## src/rtl/frame_stream_builder.sv

```systemverilog
// Frame serialiser: header, then every (vchn, ch) RAM segment, streamed through a 4-deep output FIFO.
// Optional per-segment descriptor words are enabled with `define FRAME_SEG_DESC_EN.
module frame_stream_builder #(
    parameter int          CH_NUM      = 4,
    parameter int          VCHN_W      = 2,
    parameter int          ADDR_W      = 8,
    parameter int          DATA_W      = 32,
    parameter logic [31:0] FRAME_MAGIC = 32'hA55A0F0F
) (
    input  logic                     clk,
    input  logic                     rst_n,
    input  logic                     i_complite,
    input  logic [31:0]              i_sync_counter,
    input  logic [31:0]              i_way_meter,
    input  logic [31:0]              i_system_timer,
    output logic [VCHN_W-1:0]        o_rd_vchn,
    input  logic [CH_NUM*ADDR_W-1:0] i_data_len,
    output logic [CH_NUM*ADDR_W-1:0] o_rd_addr,
    input  logic [CH_NUM*DATA_W-1:0] i_rd_data,
    output logic [DATA_W-1:0]        o_out_data,
    output logic                     o_out_vld,
    input  logic                     i_out_rdy,
    output logic                     o_busy,
    output logic                     o_done,
    output logic [15:0]              o_frame_words,
    output logic                     o_overrun
);
    localparam int         CH_W     = (CH_NUM > 1) ? $clog2(CH_NUM) : 1;
    localparam logic [7:0] VCHN_CNT = 8'(2 ** VCHN_W);
    localparam logic [7:0] CH_CNT   = 8'(CH_NUM);

`ifdef FRAME_SEG_DESC_EN
    typedef enum logic [2:0] {S_IDLE, S_HDR, S_SEL, S_LEN, S_DATA, S_DRAIN, S_DESC} state_t;
`else
    typedef enum logic [2:0] {S_IDLE, S_HDR, S_SEL, S_LEN, S_DATA, S_DRAIN} state_t;
`endif

    state_t              state_q;
    logic [15:0]         seq_q, word_cnt_q, frame_words_q;
    logic [31:0]         sync_q, way_q, tmr_q;
    logic [2:0]          hdr_idx_q;
    logic [VCHN_W-1:0]   v_q;
    logic [CH_W-1:0]     ch_q, rd_ch_q;
    logic [ADDR_W-1:0]   len_q, addr_q;
    logic                rd_vld_q, busy_q, done_q, overrun_q;

    logic [DATA_W-1:0]   fifo_mem_q [4];
    logic [1:0]          wr_ptr_q, rd_ptr_q;
    logic [2:0]          cnt_q;

    logic                pop, room, issue, hdr_push, desc_push, push, seg_end, last_ch, last_v;
    logic [DATA_W-1:0]   hdr_word, push_data;
    logic [ADDR_W-1:0]   cur_len;

    always_comb begin
        pop      = (cnt_q != 3'd0) && i_out_rdy;
        room     = (cnt_q != 3'd4) || pop;
        cur_len  = i_data_len[ch_q*ADDR_W +: ADDR_W];
        last_ch  = (ch_q == CH_W'(CH_NUM - 1));
        last_v   = &v_q;
        case (hdr_idx_q)
            3'd0:    hdr_word = DATA_W'(FRAME_MAGIC);
            3'd1:    hdr_word = DATA_W'({seq_q, VCHN_CNT, CH_CNT});
            3'd2:    hdr_word = DATA_W'(sync_q);
            3'd3:    hdr_word = DATA_W'(way_q);
            default: hdr_word = DATA_W'(tmr_q);
        endcase
        // Occupancy counts the read in flight so its data always has a slot.
        issue    = (state_q == S_DATA) && ((cnt_q + {2'b0, rd_vld_q}) < 3'd4);
        hdr_push = (state_q == S_HDR) && room && !rd_vld_q;
`ifdef FRAME_SEG_DESC_EN
        desc_push = (state_q == S_DESC) && room && !rd_vld_q;
`else
        desc_push = 1'b0;
`endif
        push      = rd_vld_q || hdr_push || desc_push;
        push_data = '0;
        if (rd_vld_q)
            push_data = i_rd_data[rd_ch_q*DATA_W +: DATA_W];
        else if (hdr_push)
            push_data = hdr_word;
`ifdef FRAME_SEG_DESC_EN
        else if (desc_push)
            push_data = DATA_W'({8'hC5, 8'(v_q), 8'(ch_q), 8'(len_q)});
`endif
        seg_end = 1'b0;
        case (state_q)
`ifdef FRAME_SEG_DESC_EN
            S_DESC:  seg_end = desc_push && (len_q == '0);
`else
            S_LEN:   seg_end = (cur_len == '0);
`endif
            S_DATA:  seg_end = issue && (addr_q == len_q - 1'b1);
            default: seg_end = 1'b0;
        endcase
    end

    always_comb begin
        o_rd_addr = '0;
        if (state_q == S_DATA)
            o_rd_addr[ch_q*ADDR_W +: ADDR_W] = addr_q;
    end

    always_ff @(posedge clk or negedge rst_n) begin
        if (!rst_n) begin
            state_q       <= S_IDLE;
            seq_q         <= '0;
            word_cnt_q    <= '0;
            frame_words_q <= '0;
            sync_q        <= '0;
            way_q         <= '0;
            tmr_q         <= '0;
            hdr_idx_q     <= '0;
            v_q           <= '0;
            ch_q          <= '0;
            rd_ch_q       <= '0;
            len_q         <= '0;
            addr_q        <= '0;
            rd_vld_q      <= 1'b0;
            busy_q        <= 1'b0;
            done_q        <= 1'b0;
            overrun_q     <= 1'b0;
        end else begin
            done_q    <= 1'b0;
            overrun_q <= i_complite && (state_q != S_IDLE);
            rd_vld_q  <= issue;
            rd_ch_q   <= ch_q;
            if (push)
                word_cnt_q <= word_cnt_q + 16'd1;
            // Walk order: ch is the inner loop, vchn the outer one.
            if (seg_end) begin
                if (last_ch) begin
                    ch_q <= '0;
                    if (last_v) begin
                        state_q <= S_DRAIN;
                    end else begin
                        v_q     <= v_q + 1'b1;
                        state_q <= S_SEL;
                    end
                end else begin
                    ch_q    <= ch_q + 1'b1;
                    state_q <= S_LEN;
                end
            end
            case (state_q)
                S_IDLE: if (i_complite) begin
                    sync_q     <= i_sync_counter;
                    way_q      <= i_way_meter;
                    tmr_q      <= i_system_timer;
                    hdr_idx_q  <= '0;
                    word_cnt_q <= '0;
                    v_q        <= '0;
                    ch_q       <= '0;
                    busy_q     <= 1'b1;
                    state_q    <= S_HDR;
                end
                S_HDR: if (hdr_push) begin
                    hdr_idx_q <= hdr_idx_q + 3'd1;
                    if (hdr_idx_q == 3'd4)
                        state_q <= S_SEL;
                end
                S_SEL: state_q <= S_LEN;
                S_LEN: begin
                    len_q  <= cur_len;
                    addr_q <= '0;
`ifdef FRAME_SEG_DESC_EN
                    state_q <= S_DESC;
`else
                    if (cur_len != '0)
                        state_q <= S_DATA;
`endif
                end
`ifdef FRAME_SEG_DESC_EN
                S_DESC: if (desc_push && len_q != '0)
                    state_q <= S_DATA;
`endif
                S_DATA: if (issue)
                    addr_q <= addr_q + 1'b1;
                S_DRAIN: if (cnt_q == 3'd0 && !rd_vld_q) begin
                    done_q        <= 1'b1;
                    frame_words_q <= word_cnt_q;
                    seq_q         <= seq_q + 16'd1;
                    busy_q        <= 1'b0;
                    state_q       <= S_IDLE;
                end
                default: state_q <= S_IDLE;
            endcase
        end
    end

    always_ff @(posedge clk) begin
        if (push)
            fifo_mem_q[wr_ptr_q] <= push_data;
    end

    always_ff @(posedge clk or negedge rst_n) begin
        if (!rst_n) begin
            wr_ptr_q <= '0;
            rd_ptr_q <= '0;
            cnt_q    <= '0;
        end else begin
            if (push)
                wr_ptr_q <= wr_ptr_q + 2'd1;
            if (pop)
                rd_ptr_q <= rd_ptr_q + 2'd1;
            cnt_q <= cnt_q + {2'b0, push} - {2'b0, pop};
        end
    end

    assign o_rd_vchn     = v_q;
    assign o_out_vld     = (cnt_q != 3'd0);
    assign o_out_data    = o_out_vld ? fifo_mem_q[rd_ptr_q] : '0;
    assign o_busy        = busy_q;
    assign o_done        = done_q;
    assign o_frame_words = frame_words_q;
    assign o_overrun     = overrun_q;
endmodule

```

## config.mk

```make
export PLATFORM = asap7
export DESIGN_NAME = frame_stream_builder
export DESIGN_NICKNAME = d
export VERILOG_FILES = /design/src/rtl/frame_stream_builder.sv
export SDC_FILE = /design/constraint.sdc
export NUM_CORES = 1
export LEC_CHECK = 0
export BUFFER_PORTS_ARGS = -buffer_cell BUFx2_ASAP7_75t_R
export CELL_PAD_IN_SITES_DETAIL_PLACEMENT = 1
export CELL_PAD_IN_SITES_GLOBAL_PLACEMENT = 2
export CORE_AREA = 1 1 26.2 26.4
export CORNER = TC
export CTS_CLUSTER_SIZE = 10
export DETAILED_ROUTE_END_ITERATION = 8
export DIE_AREA = 0 0 27.2 27.4
export PLACE_DENSITY = 0.85
export SYNTH_ARGS = -nofsm -noshare
export SYNTH_HDL_FRONTEND = slang
export SYNTH_SLANG_ARGS = --single-unit
```

## constraint.sdc

```tcl
# times in ps, capacitances in fF
create_clock -name clk -period 1130 [get_ports clk]
set_input_delay 56.5 -clock clk [delete_from_list [all_inputs] [get_ports clk]]
set_output_delay 56.5 -clock clk [all_outputs]
set_load 1 [all_outputs]
```

==> summary.md, run 1 <==
| Metric | Value |
|---|---|
| Status | finished clean |
| Hold Vio Cnt, Final | 0 |
| Gp weighted congestion | 0.5730 |
| Worst path depth | 4 |
| Slowest CP cell | DFFASRHQNx1 |
| Nets | 2756 |
| HP Class | in -> async |
| Synth top area share | approximately 28% |
| Clock Latency Late Sink | 92 ps |
| Global route overflow | 0 |
| Post-CTS Resized | 0 |
| Yosys reg bits | slightly above 300 |
| Num CTS Buffers | 37 |
| Clk slew on worst S/H paths | 11 ps |
| Maximum clock path buffer count | 3 |
| Leak pwr | about 240 nW |
| DP HPWL | around 4.9 mm |
| Power per Cell Area | 6710 mW/mm^2 |
| Routed Antenna Nets | 0 |
| Clock root buffer | BUFx8 |
| Reg2reg start | rd_vld_q |
| CTS Sinks | roughly 310 |
| IO Pins | 346 |
| Syn Inst Count | between 1500 and 2000 |
| Yosys warns | 1 |
| Layout fillers | 4243 |
| Number of global-route vias before repair | approximately 19000 |
| Critical path's top delay family | flip-flops |
| CTS tree | done |
| Rel. slew slack | 0.7646% |
| Avg Cell Area, Syn | around 0.13 sq um |
| Diodes inserted | 0 |
| Post-Syn Area | 250.0 sq um |
| Largest net degree at the start of global routing | around 130 |
| R2r worst-path depth | 8 |
| Min Tclk post-route | 534.7 ps |
| Primary FF master, synth | DFFASRHQNx1 |
| Initial DRC count | 467 |
| Chip height | 27.40 um |
| Postcts setup bufs | 0 |
| Distinct cell type count after synthesis | 34 |
| Post-placement worst setup slack | slightly above 600 ps |
| Buffers & Inverters on Critical Path | 2 |
| Layout area overhead | 22.90% |
| Most frequent cell after synthesis | NAND2x1 |
| PortBufs | roughly 350 |
| Initial Util | roughly two fifths |
| Die area | 745.3 sq um |
| Share of cells above drive strength 1 | 43.27% |
| Async SR Flop Fraction | about three fifths |
| Total negative slack | 0 ps |
| Hold_buf cts | approximately 140 |
| CP Cell Sequence | INVx1 -> OR5x1 -> NOR2x1 -> BUFx2 |
| Commonest cells post-synth | 235 x NAND2x1, 198 x INVx1, 183 x DFFASRHQNx1 |
| WP data required | roughly 1100 ps |
| H-tree depth | 2 |
| Final Setup Violations | 0 |
| Total track usage | between 10 and 15% |
| CP peak stage delay | ~160 ps |
| Via count | ~20000 |
| M2 GRT Util | between 20% and 30% |
| Crit. End Element | output port |
| Register area share after synthesis | 42.68% |
| M3 Use GR | 23.23% |
| Synth top area cells | DFFASRHQNx1 28%, DFFHQNx1 15%, NAND2x1 8.2% |
| Arrival time of the worst setup path | roughly 480 ps |
| Num rows | 93 |
| M4 Use GR | ~3.8% |
| Clock skew | about 8.8 ps |
| FF-to-FF End | seq_q[14] |
| Final WL | 7.075 mm |
| RSZ-0062 raised after global routing | no |
| Maxcap violations | 0 |
| Reg-to-reg setup timing slack | 617 ps |
| Setup ws final | 595.3 ps |
| DR WL/cell | 2.573 um |
| Max IR drop VDD | about 0.0026 V |
| Core area | roughly 630 sq um |
| Critical path class | reg -> out |
| Worst-path fanout max | 33 |
| GR peak layer | M2 |
| First-pass GRT wire length | about 11 mm |
| Max-slew violation total from the final report | 0 |
| Vias/cell | around 7.2 |
| Final period util | a little under half |
| Drt first pass iters | 4 |
| Crit path launch type | register |
| DIE WIDTH | 27.20 um |
| # DRC | 0 |
| Max Clk Rate | approximately 1900 MHz |
| Synth area leader | DFFASRHQNx1 |
| Least-Margin Pin Slew | about 320 ps |
## cell type report
cell class              instances  area [sq um]  share of cell area, %
flip-flops and latches        311         106.7                  34.73
tie cells                     183         8.004                  2.605
clock buffers                  59         13.27                  4.318
inverters                     198         8.661                  2.819
repair buffers                523         38.99                  12.69
multi-input cells            1241         124.4                  40.48
well taps                     233         6.794                  2.211
clock inverters                 2        0.4666                 0.1518
## flip-flops by register name (all words and copies together), names as in the netlist
register	count
sync_q	32
way_q	32
rd_vld_q	1
seq_q	16
cnt_q	3
addr_q	8
state_q	3
len_q	8
rd_ptr_q	2
o_done	1
hdr_idx_q	3
o_busy	1
tmr_q	32
word_cnt_q	16
o_rd_vchn	2
wr_ptr_q	2
fifo_mem_q	128
o_overrun	1
ch_q	2
o_frame_words	16
rd_ch_q	2
## cells in the final DEF, fill, tap and decap left out, drive strengths merged
cell       instances
OR5                8
AND4               2
OAI21             19
AND5               5
AO221              1
OA33               8
NOR2             132
AOI21             73
DFFASRHQN        183
AND3              38
XNOR2             19
OR3               62
BUF              582
AO22               2
AO31               1
AND2              96
OA211            161
OA21             150
XOR2              17
OA22              28
INV              199
NAND3              3
CKINVDC            1
OAI22              2
NOR3               1
AO21             138
DFFHQN           128
AO32               2
FA                 1
OR4               11
NAND2            235
AOI211             1
TIEHI            183
OR2               25
## how the worst max path moves through the flow
stage,start,endpoint
floorplan,cnt_q[1],seq_q[14]
global placement,rd_vld_q,seq_q[14]
detailed placement,rd_vld_q,seq_q[14]
CTS,ch_q[1],o_rd_addr[1]
global route,ch_q[1],o_rd_addr[6]
finish,ch_q[1],o_rd_addr[10]
## per-layer routing
| layer | share of wire, % | up-vias | wire (um) |
|---|---|---|---|
| M1 | - | 7357 | - |
| M2 | 36 | 11001 | 2563 |
| M3 | 50 | 1071 | 3560 |
| M4 | 9.6 | 235 | 679 |
| M5 | 3.8 | 4 | 271 |
| M6 | 0 | 0 | 0 |
| M7 | 0 | - | 0 |
## worst register-to-register path: cells and delay by family (launching register included)
| kind | cells | stage delay [ps] |
|---|---|---|
| xor gates and xnor gates | 1 | 36 |
| buffers and inverters | 2 | 94 |
| DFF | 1 | 54 |
| and+or+nand+nor | 5 | 306 |
## power by group
part / internal [mW] / switching (mW)
combinational: 0.509 / 0.496
sequential: 0.565 / 0.112
clock: 0.238 / 0.141
total: 1.31 / 0.749
## logic make-up after synthesis
| family | Yosys count | share of synthesized area, % |
|---|---|---|
| xor+xnor | 36 | 2.309 |
| flops | 311 | 42.68 |
| other cells | 1 | 0.01750 |
| simple gates | 618 | 21.97 |
| buf+inv | 338 | 7.552 |
| compound gates | 586 | 25.39 |
| fa+ha+maj | 1 | 0.08165 |
## stage by stage
stage	utilization [%]	hold slack [ps]	std cells	area [sq um]	power, mW
2_1_floorplan	-	35.34	2073	258.0	1.493
3_3_place_gp	44.56	54.39	2530	281.6	1.666
3_5_place_dp	44.56	54.96	2530	281.6	1.679
4_1_cts	48.33	0.04371	2729	305.4	2.068
5_1_grt	48.63	-0.07729	2750	307.3	2.136
6_report	48.63	1.885	2750	307.3	2.062
Note: power is estimated with default switching activity, not from simulation.
==> inputs of run 2 (changes only) <==
--- a/config.mk
+++ b/config.mk
@@ -8,12 +8,12 @@
 export BUFFER_PORTS_ARGS = -buffer_cell BUFx2_ASAP7_75t_R
 export CELL_PAD_IN_SITES_DETAIL_PLACEMENT = 1
 export CELL_PAD_IN_SITES_GLOBAL_PLACEMENT = 2
-export CORE_AREA = 1 1 26.2 26.4
+export CORE_AREA = 1 1 28.3 28.5
 export CORNER = TC
 export CTS_CLUSTER_SIZE = 10
 export DETAILED_ROUTE_END_ITERATION = 8
-export DIE_AREA = 0 0 27.2 27.4
-export PLACE_DENSITY = 0.85
+export DIE_AREA = 0 0 29.3 29.5
+export PLACE_DENSITY = 0.77
 export SYNTH_ARGS = -nofsm -noshare
 export SYNTH_HDL_FRONTEND = slang
 export SYNTH_SLANG_ARGS = --single-unit
==> constraint.sdc (replaced) <==
# times in ps, capacitances in fF
create_clock -name clk -period 430 [get_ports clk]
set_input_delay 21.5 -clock clk [delete_from_list [all_inputs] [get_ports clk]]
set_output_delay 21.5 -clock clk [all_outputs]
set_load 1 [all_outputs]
==> summary.md, run 2 (same netlist as run 1, synthesis figures left out) <==
| Metric | Value |
|---|---|
| Status | finished clean |
| Vias/cell | 6.875 (-3.9%) |
| Power per Cell Area | 17250 mW/mm^2 (+160%) |
| Max Clk Rate | 2450 MHz |
| Global route overflow | 0 (unchanged) |
| DR WL/cell | 2.514 um (-2.3%) |
| PortBufs | 345 (unchanged) |
| Rel. slew slack | 44.51% (+44 points) |
| Max IR drop VDD | 0.007280 V (+180%) |
| Hold Vio Cnt, Final | 0 (unchanged) |
| Diodes inserted | 0 (unchanged) |
| Setup ws final | 21.90 ps (-573.4 ps) |
| Final period util | a little over nine tenths |
| Number of global-route vias before repair | 20390 (+8.6%) |
| Routed Antenna Nets | 0 (unchanged) |
| Commonest non-fill, non-tap cell in the layout | BUFx2 |
| Placed insts | 2587 (+2.3%) |
| Maxcap violations | 0 (unchanged) |
| CTS Sinks | 311 (unchanged) |
| Initial Util | 33.62% (-5.9 points) |
| Non-filler cells, final | 3040 (+11%) |
| Reg2reg start | ch_q[1] |
| Total track usage | 10.40% (-0.72 points) |
| Worst hold margin | 5.422 ps (+3.536 ps) |
| Final Setup Violations | 0 (unchanged) |
| CTS tree | done |
| Num CTS Buffers | 37 (unchanged) |
| Maximum clock path buffer count | 3 (unchanged) |
| Via count | 20900 (+6.3%) |
| Crit. End Element | register |
| Max reg flops | 128 (unchanged) |
| H-tree depth | 2 (unchanged) |
| HP Class | in -> reg |
| Core area | 743.7 sq um (+18%) |
| Gp weighted congestion | 0.5707 (-0.40%) |
| Arrival time of the worst setup path | 478 ps (about the same) |
| Least-Margin Pin Slew | 177.6 ps (-140.0 ps) |
| Min Tclk post-route | 408.1 ps |
| Biggest register | fifo_mem_q |
| DP HPWL | 5.375 mm (+11%) |
| Clock skew | 8.737 ps (-0.03039 ps) |
| Total negative slack | 0 ps (unchanged) |
| Initial DRC count | 496 (+6.2%) |
| FF-to-FF End | state_q[2] |
| WP data required | 500 ps (-574 ps) |
| Worst-path fanout max | 33 (unchanged) |
| Drt first pass iters | 4 (unchanged) |
| Num rows | 101 (+8.6%) |
| Final WL | 7.643 mm (+8.0%) |
| DIE WIDTH | 29.30 um (+7.7%) |
| Clock root buffer | BUFx8 |
| R2r worst-path depth | 9 (+1) |
| Crit path launch type | register |
| Crit. Startpoint | ch_q[1] |
| Largest net degree at the start of global routing | 65 (-50%) |
| # DRC | 0 (unchanged) |
| Post-placement worst setup slack | 32.12 ps (-588.9 ps) |
| Critical path class | reg -> reg |
| Clk slew on worst S/H paths | 11 ps (about the same) |
| Most frequent cells in the layout | 752 x BUFx2, 235 x NAND2x1, 198 x INVx1 |
| First-pass GRT wire length | 11.31 mm (+7.3%) |
| Dpl cell area | 286.1 sq um (+1.6%) |
| Nets | 3029 (+9.9%) |
| Leak pwr | 257.9 nW (+9.4%) |
| Reg-to-reg setup timing slack | 22 ps (-596 ps) |
| Share of cells above drive strength 1 | 48.76% (+5.5 points) |
| Clock Latency Late Sink | 90 ps (about the same) |
| CP Capture Point | state_q[2] |
| Layout fillers | 4989 (+18%) |
| Max-slew violation total from the final report | 0 (unchanged) |
| Chip height | 29.50 um (+7.7%) |
| Finished Cell Area | 328.1 sq um (+6.8%) |
| IO Pins | 346 (unchanged) |
| RSZ-0062 raised after global routing | no |
| Layout area overhead | 31.24% |
| Die area | 864.4 sq um (+16%) |
==> run 2: cell types whose count changed in the layout (fill, tap and decap cells not counted), sizes merged <==
cell | before | now
INV | 199 | 198
BUF | 582 | 853
==> run 2: repair_timing <==
item / 4_1_cts / 5_1_grt
endpoints found under the setup margin: 0 / 7
endpoints found under the hold margin: 175 / 0
hold buffers: 389 / 0
setup buffers: 0 / 6
==> run 2: final cells by class <==
type	instances	area (sq um)	share of cell area, %
Sequential cell	311	106.7	32.52
Multi-Input combinational cell	1241	124.4	37.91
Tie cell	183	8.004	2.440
Clock inverter	1	0.3208	0.09776
Clock buffer	57	12.60	3.839
Tap cell	253	7.377	2.248
Inverter	198	8.661	2.640
Timing Repair Buffer	796	60.07	18.31
==> run 2: critical path, stage by stage (launching register included) <==
cell         delay, ps
DFFASRHQNx1         53
BUFx3               47
INVx1               51
OAI21x1             22
BUFx2               22
AO21x1              20
AND5x1              51
AO22x1              53
AND4x1              37
OA21x2              22
==> run 2: metrics by stage <==
stage	utilization [%]	power, mW
2_1_floorplan	-	3.924
3_3_place_gp	38.48	4.444
3_5_place_dp	38.48	4.485
4_1_cts	44.04	5.661
5_1_grt	44.12	5.877
6_report	44.12	5.658
==> run 2: worst min path at each step <==
| stage | startpoint | end | cells after the start |
|---|---|---|---|
| detailed placement | i_system_timer[29] | tmr_q[29] | 2 |
| global placement | i_system_timer[23] | tmr_q[23] | 2 |
| floorplan | rst_n | addr_q[0] | 0 |
| global route | i_sync_counter[28] | sync_q[28] | 5 |
| finish | i_way_meter[30] | way_q[30] | 5 |
| CTS | i_way_meter[15] | way_q[15] | 5 |
==> run 2: report_power, final <==
| part | internal, mW | total, mW | switching (mW) |
|---|---|---|---|
| registers | 1.48 | 1.76 | 0.271 |
| logic | 1.53 | 2.95 | 1.42 |
| clock network | 0.592 | 0.952 | 0.360 |
==> run 2: routing by layer <==
layer  up-vias  GRT usage (%)  wire length [um]
M1        7900              -                 -
M3        1062          22.11              3837
M4         315          2.849               594
M2       11619          22.68              2849
M7           -              0                 0
M5           4          2.986               359
M6           0        0.02126                 1
==> inputs of run 3 (changes only) <==
--- a/config.mk
+++ b/config.mk
@@ -5,12 +5,11 @@
 export SDC_FILE = /design/constraint.sdc
 export NUM_CORES = 1
 export LEC_CHECK = 0
-export BUFFER_PORTS_ARGS = -buffer_cell BUFx2_ASAP7_75t_R
+export BUFFER_PORTS_ARGS = -buffer_cell BUFx4_ASAP7_75t_R
 export CELL_PAD_IN_SITES_DETAIL_PLACEMENT = 1
 export CELL_PAD_IN_SITES_GLOBAL_PLACEMENT = 2
 export CORE_AREA = 1 1 28.3 28.5
 export CORNER = TC
-export CTS_CLUSTER_SIZE = 10
 export DETAILED_ROUTE_END_ITERATION = 8
 export DIE_AREA = 0 0 29.3 29.5
 export PLACE_DENSITY = 0.77
==> summary.md, run 3 (same netlist as run 1, synthesis figures left out) <==
| Metric | Value |
|---|---|
| Min Tclk post-route | 407.2 ps (-0.9084 ps) |
| Chip height | 29.50 um (unchanged) |
| Diodes inserted | 0 (unchanged) |
| Num CTS Buffers | 19 (-49%) |
| Worst hold margin | 3.300 ps (-2.122 ps) |
| DP HPWL | 5.400 mm (+0.46%) |
| Drt first pass iters | 4 (unchanged) |
| Non-filler cells, final | 2940 (-3.3%) |
| First-pass GRT wire length | 11.05 mm (-2.3%) |
| DR WL M4 | 549 um (-7.6%) |
| Least-Margin Pin Slew | 230.2 ps (+52.63 ps) |
| Max IR drop VDD | 0.007911 V (+8.7%) |
| Setup ws final | 22.81 ps (+0.9084 ps) |
| Finished Cell Area | 326.9 sq um (-0.37%) |
| Commonest non-fill, non-tap cell in the layout | BUFx4 |
| Arrival time of the worst setup path | 477 ps (about the same) |
| Rel. slew slack | 28.06% (-16 points) |
| HP Class | in -> reg |
| Crit path launch type | register |
| WL M3 | 3.744 mm (-2.4%) |
| Routed Antenna Nets | 0 (unchanged) |
| Gp weighted congestion | 0.5739 (+0.56%) |
| Clock root buffer | BUFx8 |
| Core area | 743.7 sq um (unchanged) |
| Max Clk Rate | 2456 MHz (+0.22%) |
| # DRC | 0 (unchanged) |
| DIE WIDTH | 29.30 um (unchanged) |
| Max reg flops | 128 (unchanged) |
| Placed insts | 2585 (-0.077%) |
| Critical path class | reg -> reg |
| Leak pwr | 264.1 nW (+2.4%) |
| Initial Util | 33.62% (unchanged) |
| Status | finished clean |
| Initial DRC count | 387 (-22%) |
| Total track usage | 10.07% (-0.33 points) |
| CP Cell Sequence | BUFx3 -> INVx1 -> AND3x1 -> AOI21x1 -> BUFx3 -> OR3x1 -> BUFx3 -> AND2x2 -> AOI21x1 |
| Post-placement worst setup slack | 26.27 ps (-5.846 ps) |
| Maxcap violations | 0 (unchanged) |
| Via count | 20490 (-2.0%) |
| Worst-path fanout max | 32 (-3.0%) |
| Layout area overhead | 30.76% |
| PortBufs | 345 (unchanged) |
| Number of global-route vias before repair | 19883 (-2.5%) |
| WP data required | 500 ps (about the same) |
| WL M2 | 2.827 mm (-0.77%) |
| Maximum clock path buffer count | 3 (unchanged) |
| CTS Sinks | 311 (unchanged) |
| Vias/cell | 6.969 (+1.4%) |
| Layout fillers | 4918 (-1.4%) |
| Power per Cell Area | 16510 mW/mm^2 (-4.3%) |
| Most frequent cells in the layout | 344 x BUFx4, 326 x BUFx2, 235 x NAND2x1 |
| Final Setup Violations | 0 (unchanged) |
| Die area | 864.4 sq um (unchanged) |
| Num rows | 101 (unchanged) |
| Clock Latency Late Sink | 92 ps (+2 ps) |
| Slowest CP cell | DFFASRHQNx1 |
| Biggest register | fifo_mem_q |
| Final WL | 7.452 mm (-2.5%) |
| Crit. End Element | register |
| Cell repeated most along the worst path | BUFx3 |
| Total negative slack | 0 ps (unchanged) |
| H-tree depth | 1 (-1) |
| Global route overflow | 0 (unchanged) |
| Largest net degree at the start of global routing | 129 (+98%) |
| Clk slew on worst S/H paths | 17 ps (+6 ps) |
| Final Util | 43.96% (-0.16 points) |
| CP peak stage delay | 62 ps (+9 ps) |
| Share of cells above drive strength 1 | 46.93% (-1.8 points) |
| Nets | 2936 (-3.1%) |
| Clock skew | 11.14 ps (+2.405 ps) |
| Final period util | 94.69% (-0.21 points) |
| Dpl cell area | 296.1 sq um (+3.5%) |
| CTS tree | done |
| Pwr Total | 5.397 mW (-4.6%) |
| IO Pins | 346 (unchanged) |
| RSZ-0062 raised after global routing | no |
| Max-slew violation total from the final report | 0 (unchanged) |
| Hold Vio Cnt, Final | 0 (unchanged) |
| DR WL/cell | 2.535 um (+0.82%) |
==> run 3: cell types whose count changed in the layout (fill, tap and decap cells not counted), moves of 7 or more <==
cell,before,now
BUFx16f,32,16
BUFx3,46,39
BUFx2,752,326
BUFx4,0,344
==> run 3: timing repair <==
action | CTS | global route
endpoints found under the hold margin | 179 | 0
setup endpoints to repair | 0 | 15
setup buffers | 0 | 0
hold buffers | 322 | 0
==> run 3: worst paths after layout <==
path | depth (start not counted) | to | startpoint | slack, ps
min in group asynchronous | 5 | tmr_q[20] | rst_n | 9
worst min register to register | 1 | fifo_mem_q[2][4] | fifo_mem_q[2][4] | 54
max in group asynchronous | 5 | rd_ptr_q[1] | rst_n | 372
worst max-delay path | 9 | fifo_mem_q[2][19] | state_q[0] | 23
worst min-delay path | 5 | state_q[2] | i_complite | 3
worst max register to register | 9 | fifo_mem_q[2][19] | state_q[0] | 23
==> run 3: area by class of cell <==
type                       instances  area, sq um  share of cell area (%)
sequential                       311        106.7                   32.64
tie                              183        8.004                   2.449
clock inverter                     2       0.1604                 0.04906
inverter                         198        8.661                   2.649
clock buffer                      31        7.071                   2.163
tap                              253        7.377                   2.257
timing repair buffer             721        64.52                   19.74
multi-input combinational       1241        124.4                   38.06
==> run 3: layer usage <==
metal,global-route usage (%),part of all wire (%),vias to the layer above
M1,-,-,7707
M2,22.51,38,11492
M3,21.46,50,1001
M4,2.530,7.4,284
M5,2.468,4.4,6
M6,0,0,0
M7,0,0,-
==> run 3: power by group <==
part | switching [mW] | internal (mW)
registers | 0.274 | 1.48
logic | 1.40 | 1.61
clock network | 0.305 | 0.337
==> run 3: worst max-delay path, delay by kind of cell (launching register included) <==
kind | cells | cell delay (ps)
flip-flops | 1 | 62
buffers and inverters | 4 | 141
AND/OR/NAND/NOR | 3 | 123
AO/OA/AOI/OAI | 2 | 51
